### src/rtl/dmem_arbiter.sv
// Two-port arbiter in front of a single-port data memory: round-robin grant, access checks,
// one memory access per grant. Define DMEM_ARB_FIXED_PRIO_EN for fixed port-0 priority.
module dmem_arbiter #(
    parameter int unsigned ADDR_WIDTH = 32,
    parameter int unsigned DATA_WIDTH = 32
) (
    input  logic                  clk,
    input  logic                  reset,
    input  logic                  req0,
    input  logic                  we0,
    input  logic [ADDR_WIDTH-1:0] addr0,
    input  logic [DATA_WIDTH-1:0] wdata0,
    input  logic [2:0]            funct30,
    output logic                  ack0,
    output logic                  err0,
    output logic [DATA_WIDTH-1:0] rdata0,
    input  logic                  req1,
    input  logic                  we1,
    input  logic [ADDR_WIDTH-1:0] addr1,
    input  logic [DATA_WIDTH-1:0] wdata1,
    input  logic [2:0]            funct31,
    output logic                  ack1,
    output logic                  err1,
    output logic [DATA_WIDTH-1:0] rdata1,
    output logic                  mem_wr_en,
    output logic [ADDR_WIDTH-1:0] mem_addr,
    output logic [DATA_WIDTH-1:0] mem_wr_data,
    output logic [2:0]            mem_funct3,
    input  logic [DATA_WIDTH-1:0] mem_rd_data
);

    typedef enum logic [1:0] {StIdle, StAccess, StResp} state_e;

    state_e                state_q, state_d;
    logic                  grant_q, grant_d;
    logic                  we_q, we_d;
    logic [ADDR_WIDTH-1:0] addr_q, addr_d;
    logic [DATA_WIDTH-1:0] wdata_q, wdata_d;
    logic [2:0]            funct3_q, funct3_d;
    logic                  err_q, err_d;
    logic [DATA_WIDTH-1:0] rdata0_q, rdata0_d;
    logic [DATA_WIDTH-1:0] rdata1_q, rdata1_d;
    logic                  win;
    logic [DATA_WIDTH-1:0] access_rdata;

`ifdef DMEM_ARB_FIXED_PRIO_EN
    assign win = ~req0;
`else
    logic last_grant_q, last_grant_d;
    // On a tie the port that did not win last time gets the grant.
    assign win = (req0 && req1) ? ~last_grant_q : req1;
`endif

    function automatic logic access_err(input logic we, input logic [2:0] f3,
                                        input logic [1:0] lsb);
        logic illegal;
        logic misaligned;
        case (f3)
            3'b000, 3'b001, 3'b010: illegal = 1'b0;
            3'b100, 3'b101:         illegal = we;
            default:                illegal = 1'b1;
        endcase
        misaligned = ((f3[1:0] == 2'b01) && lsb[0]) || ((f3[1:0] == 2'b10) && (lsb != 2'b00));
        return illegal || misaligned;
    endfunction

    assign access_rdata = (err_q || we_q) ? '0 : mem_rd_data;

    always_comb begin
        state_d  = state_q;
        grant_d  = grant_q;
        we_d     = we_q;
        addr_d   = addr_q;
        wdata_d  = wdata_q;
        funct3_d = funct3_q;
        err_d    = err_q;
        rdata0_d = rdata0_q;
        rdata1_d = rdata1_q;
`ifndef DMEM_ARB_FIXED_PRIO_EN
        last_grant_d = last_grant_q;
`endif
        unique case (state_q)
            StIdle: begin
                if (req0 || req1) begin
                    grant_d  = win;
`ifndef DMEM_ARB_FIXED_PRIO_EN
                    last_grant_d = win;
`endif
                    we_d     = win ? we1 : we0;
                    addr_d   = win ? addr1 : addr0;
                    wdata_d  = win ? wdata1 : wdata0;
                    funct3_d = win ? funct31 : funct30;
                    err_d    = win ? access_err(we1, funct31, addr1[1:0])
                                   : access_err(we0, funct30, addr0[1:0]);
                    state_d  = StAccess;
                end
            end
            StAccess: begin
                if (grant_q) begin
                    rdata1_d = access_rdata;
                end else begin
                    rdata0_d = access_rdata;
                end
                state_d = StResp;
            end
            StResp:  state_d = StIdle;
            default: state_d = StIdle;
        endcase
    end

    always_ff @(posedge clk) begin
        if (reset) begin
            state_q  <= StIdle;
            grant_q  <= 1'b0;
            we_q     <= 1'b0;
            addr_q   <= '0;
            wdata_q  <= '0;
            funct3_q <= 3'b000;
            err_q    <= 1'b0;
            rdata0_q <= '0;
            rdata1_q <= '0;
`ifndef DMEM_ARB_FIXED_PRIO_EN
            last_grant_q <= 1'b1;
`endif
        end else begin
            state_q  <= state_d;
            grant_q  <= grant_d;
            we_q     <= we_d;
            addr_q   <= addr_d;
            wdata_q  <= wdata_d;
            funct3_q <= funct3_d;
            err_q    <= err_d;
            rdata0_q <= rdata0_d;
            rdata1_q <= rdata1_d;
`ifndef DMEM_ARB_FIXED_PRIO_EN
            last_grant_q <= last_grant_d;
`endif
        end
    end

    assign ack0   = (state_q == StResp) && !grant_q;
    assign ack1   = (state_q == StResp) && grant_q;
    assign err0   = ack0 && err_q;
    assign err1   = ack1 && err_q;
    assign rdata0 = rdata0_q;
    assign rdata1 = rdata1_q;

    // Reset gates the strobe combinationally so an interrupted store never lands.
    assign mem_wr_en   = (state_q == StAccess) && we_q && !err_q && !reset;
    assign mem_addr    = addr_q;
    assign mem_wr_data = wdata_q;
    assign mem_funct3  = funct3_q;

endmodule

### config.mk
export PLATFORM = ihp-sg13g2
export DESIGN_NAME = dmem_arbiter
export DESIGN_NICKNAME = d
export VERILOG_FILES = /design/src/rtl/dmem_arbiter.sv
export SDC_FILE = /design/constraint.sdc
export NUM_CORES = 1
export LEC_CHECK = 0
export BUFFER_PORTS_ARGS = -buffer_cell sg13g2_buf_2
export CAP_MARGIN = 30
export CORE_MARGIN = 24
export CORE_UTILIZATION = 55
export DETAILED_ROUTE_END_ITERATION = 8
export PLACE_DENSITY_LB_ADDON = 0.2
export SYNTH_ARGS = -nofsm -noshare
export SYNTH_HDL_FRONTEND = slang
export SYNTH_SLANG_ARGS = --single-unit
### constraint.sdc
create_clock -name clk -period 1.5 [get_ports clk]
set_clock_uncertainty 0.15 [all_clocks]
set_input_delay 0.225 -clock clk [delete_from_list [all_inputs] [get_ports clk]]
set_output_delay 0.225 -clock clk [all_outputs]
set_load 0.005 [all_outputs]
==> flow_summary.json <==
{
  "grt_max_degree": 17,
  "path_buf_inv": 3,
  "final_nets": 1692,
  "grtUsagemetal4": 0.0275,
  "grt_pass1_wl_mm": 76.1,
  "power.switching_mw": 2.54,
  "fp.dieW_um": 204,
  "synth.distinct_cells": 28,
  "coreArea_um2": 23600,
  "grt_usage": 0.164,
  "postRouteAntennaNets": 0,
  "period_share": 0.995,
  "num-fill-cells": 573,
  "ys_ff_latch": 137,
  "vias": 9548,
  "gr-usage-metal3": 0.219,
  "grtUsagemetal2": 0.435,
  "wirelength_mm": 52.4,
  "dr.first_iter.drc_count": 1094,
  "yosys_warnings": 1,
  "wl_per_cell_um": 34.3,
  "tightest_slew_ns": 0.244,
  "syn_inst": 816,
  "final_area_um2": 21500,
  "p_clk_frac": 0.392,
  "synth_most_common_cell": "dfrbpq_1",
  "placed_cell_area_um2": 17400,
  "syn2layout_area_growth_pct": 59.8,
  "p_int_mw": 9.32,
  "p_total_mw": 11.9,
  "ir_worst_vdd_v": 0.00741,
  "setup_viol": 0,
  "synth_top_area_cell": "dfrbpq_1",
  "nWellTaps": 0,
  "yosys-top-cells-area": "dfrbpq_1 50%, o21ai_1 6.7%, and3_1 6.4%",
  "hold-worst-slack_ns": 0.0148,
  "drc_errors": 0,
  "finalCriticalPeriod_ns": 1.49,
  "timing.critical_path.fanout_max": 8,
  "portBuffers": 307,
  "grt_pass1_vias": 9353,
  "post-route-util": 0.912,
  "fmax_mhz": 670,
  "drv_fanout": 1,
  "synth_top_area_share": 0.498,
  "busiest_layer": "Metal2",
  "p_sw_frac": 0.214,
  "first_pass_iters": 5,
  "rows": 40,
  "dieArea_um2": 41800,
  "clk_path_buf_depth": 3,
  "cp-end-kind": "register",
  "pwr-share-seq": 0.456,
  "relSlewSlack": 0.903,
  "diodes": 0,
  "clkTransAtPathRegs_ns": 0.03,
  "critPathRequiredTime_ns": 1.60,
  "synth_seq_area_share": 0.498,
  "avgSynthCellArea_um2": 16.5,
  "dpl.hpwl_mm": 29.9,
  "place_congestion": 0.605,
  "die_y_um": 204,
  "rsz0062_at_grt": "true",
  "critical_path_class": "reg -> reg",
  "crit_arrival_ns": 1.59,
  "p_leak_nw": 379,
  "gr-total-overflow": 0,
  "final_max_slew_viol_count": 0,
  "crit_chain": "nor2_2 > nor2b_2 > buf_8 > buf_2 > and3_1 > nor3_2 > dlygate4sd3_1",
  "cts_made_buffers": 49,
  "violations": "max-fanout violations",
  "viasPerCell": 6.25,
  "clk_latency_ns": 0.37,
  "antenna_found_initial": 0,
  "hold_viol": 0,
  "max-cap-violations": 0,
  "start_util": 0.571,
  "crit_family": "buffers and inverters",
  "slowest_stage": "dlygate4sd3_1",
  "synth_common_cells": "137 x dfrbpq_1, 99 x nand2_1, 99 x o21ai_1",
  "cts_tree": "built",
  "power_density_nw_per_um2": 552,
  "clock_sinks": 137,
  "slowest_delay_ns": 0.39,
  "cts-root-buf": "buf_8",
  "syn_area_um2": 13500,
  "combinationalPowerShare": 0.152,
  "status": "complete, but fails checks",
  "cp-start-kind": "register",
  "drive_gt1_frac": 0.305,
  "ioPinCount": 308,
  "cts_max_level": 5,
  "synth-main-ff-cell": "dfrbpq_1",
  "hold_path.class": "in -> reg"
}
power by group through the flow:
stage                     logic [mW]  clock network [mW]  registers (mW)
after floorplan                0.827                   0            5.41
after global placement          1.34                   0            5.42
after detailed placement        1.37                   0            5.43
after CTS                       1.63                4.52            5.39
after global routing            1.93                4.81            5.43
final                           1.80                4.66            5.41
area by class of cell:
class | count | area (um2) | area share
sequential | 137 | 6710 | 0.312
timing repair buffer | 596 | 6490 | 0.302
multi-input combinational | 596 | 5750 | 0.267
clock buffer | 49 | 1500 | 0.0699
tie | 137 | 994 | 0.0462
clock inverter | 9 | 49.0 | 0.00228
inverter | 3 | 21.8 | 0.00101
registers in the layout, summed over array words and instances (netlist names):
register / count
state_q: 2
err_q: 1
last_grant_q: 1
grant_q: 1
mem_funct3: 3
we_q: 1
mem_addr: 32
rdata1: 32
rdata0: 32
mem_wr_data: 32
logic make-up (layout without fill, tap and decap cells):
family,Yosys count,count (layout),share of synthesized area
buf+inv,82,657,0.0745
flops,137,137,0.498
simple gates,459,459,0.333
other cells,1,137,0.000539
compound gates,137,137,0.0932
through the flow:
stage	setup TNS, ns	std cells	worst slack, ns
floorplan	0	952	0.442
global placement	0	1313	0.192
detailed placement	0	1314	0.124
CTS	0	1526	0.00911
global route	-0.0573	1527	-0.0573
finish	0	1527	0.00679
cell usage in the layout, fill, tap and decap left out, types with 4 or more instances in the layout:
cell,n
nor3_2,40
dfrbpq_1,137
o21ai_1,99
nor4_1,4
and3_1,68
and2_1,4
buf_16,16
tiehi,137
buf_2,341
nor3_1,31
nor2_2,22
a21oi_1,35
dlygate4sd3_1,154
nor2b_1,33
or2_1,33
inv_1,11
nand3_1,68
buf_8,42
buf_1,92
nand2_1,99
nor2_1,52
timing repair:
action                     4_1_cts  5_1_grt
gates resized for setup          0        6
hold endpoints to repair       124        0
setup endpoints to repair        0        7
hold buffers                   154        0
setup buffers                    0        1
worst register-to-register path, stage by stage, from the launching register on:
cell and delay, ns:
dfrbpq_1 0.21, nor2_2 0.10, nor2b_2 0.17, buf_8 0.11, buf_2 0.10, and3_1 0.13, nor3_2 0.03, dlygate4sd3_1 0.39
routing by layer:
metal | routed length [um] | vias up
Metal5 | 132 | -
Metal4 | 5660 | 24
Metal3 | 20300 | 766
Metal2 | 26300 | 4590
Metal1 | - | 4168
path summary, 6_finish.rpt:
| check | startpoint | end | slack (ns) | cells after the start |
|---|---|---|---|---|
| worst min-delay path | funct30[1] | mem_funct3[1] | 0.01 | 5 |
| worst max-delay path | state_q[0] | mem_addr[11] | 0.007 | 7 |
| worst min register to register | rdata0[30] | rdata0[30] | 0.15 | 2 |
| worst max register to register | state_q[0] | mem_addr[11] | 0.007 | 7 |
Power figures use the tool's default switching activity.
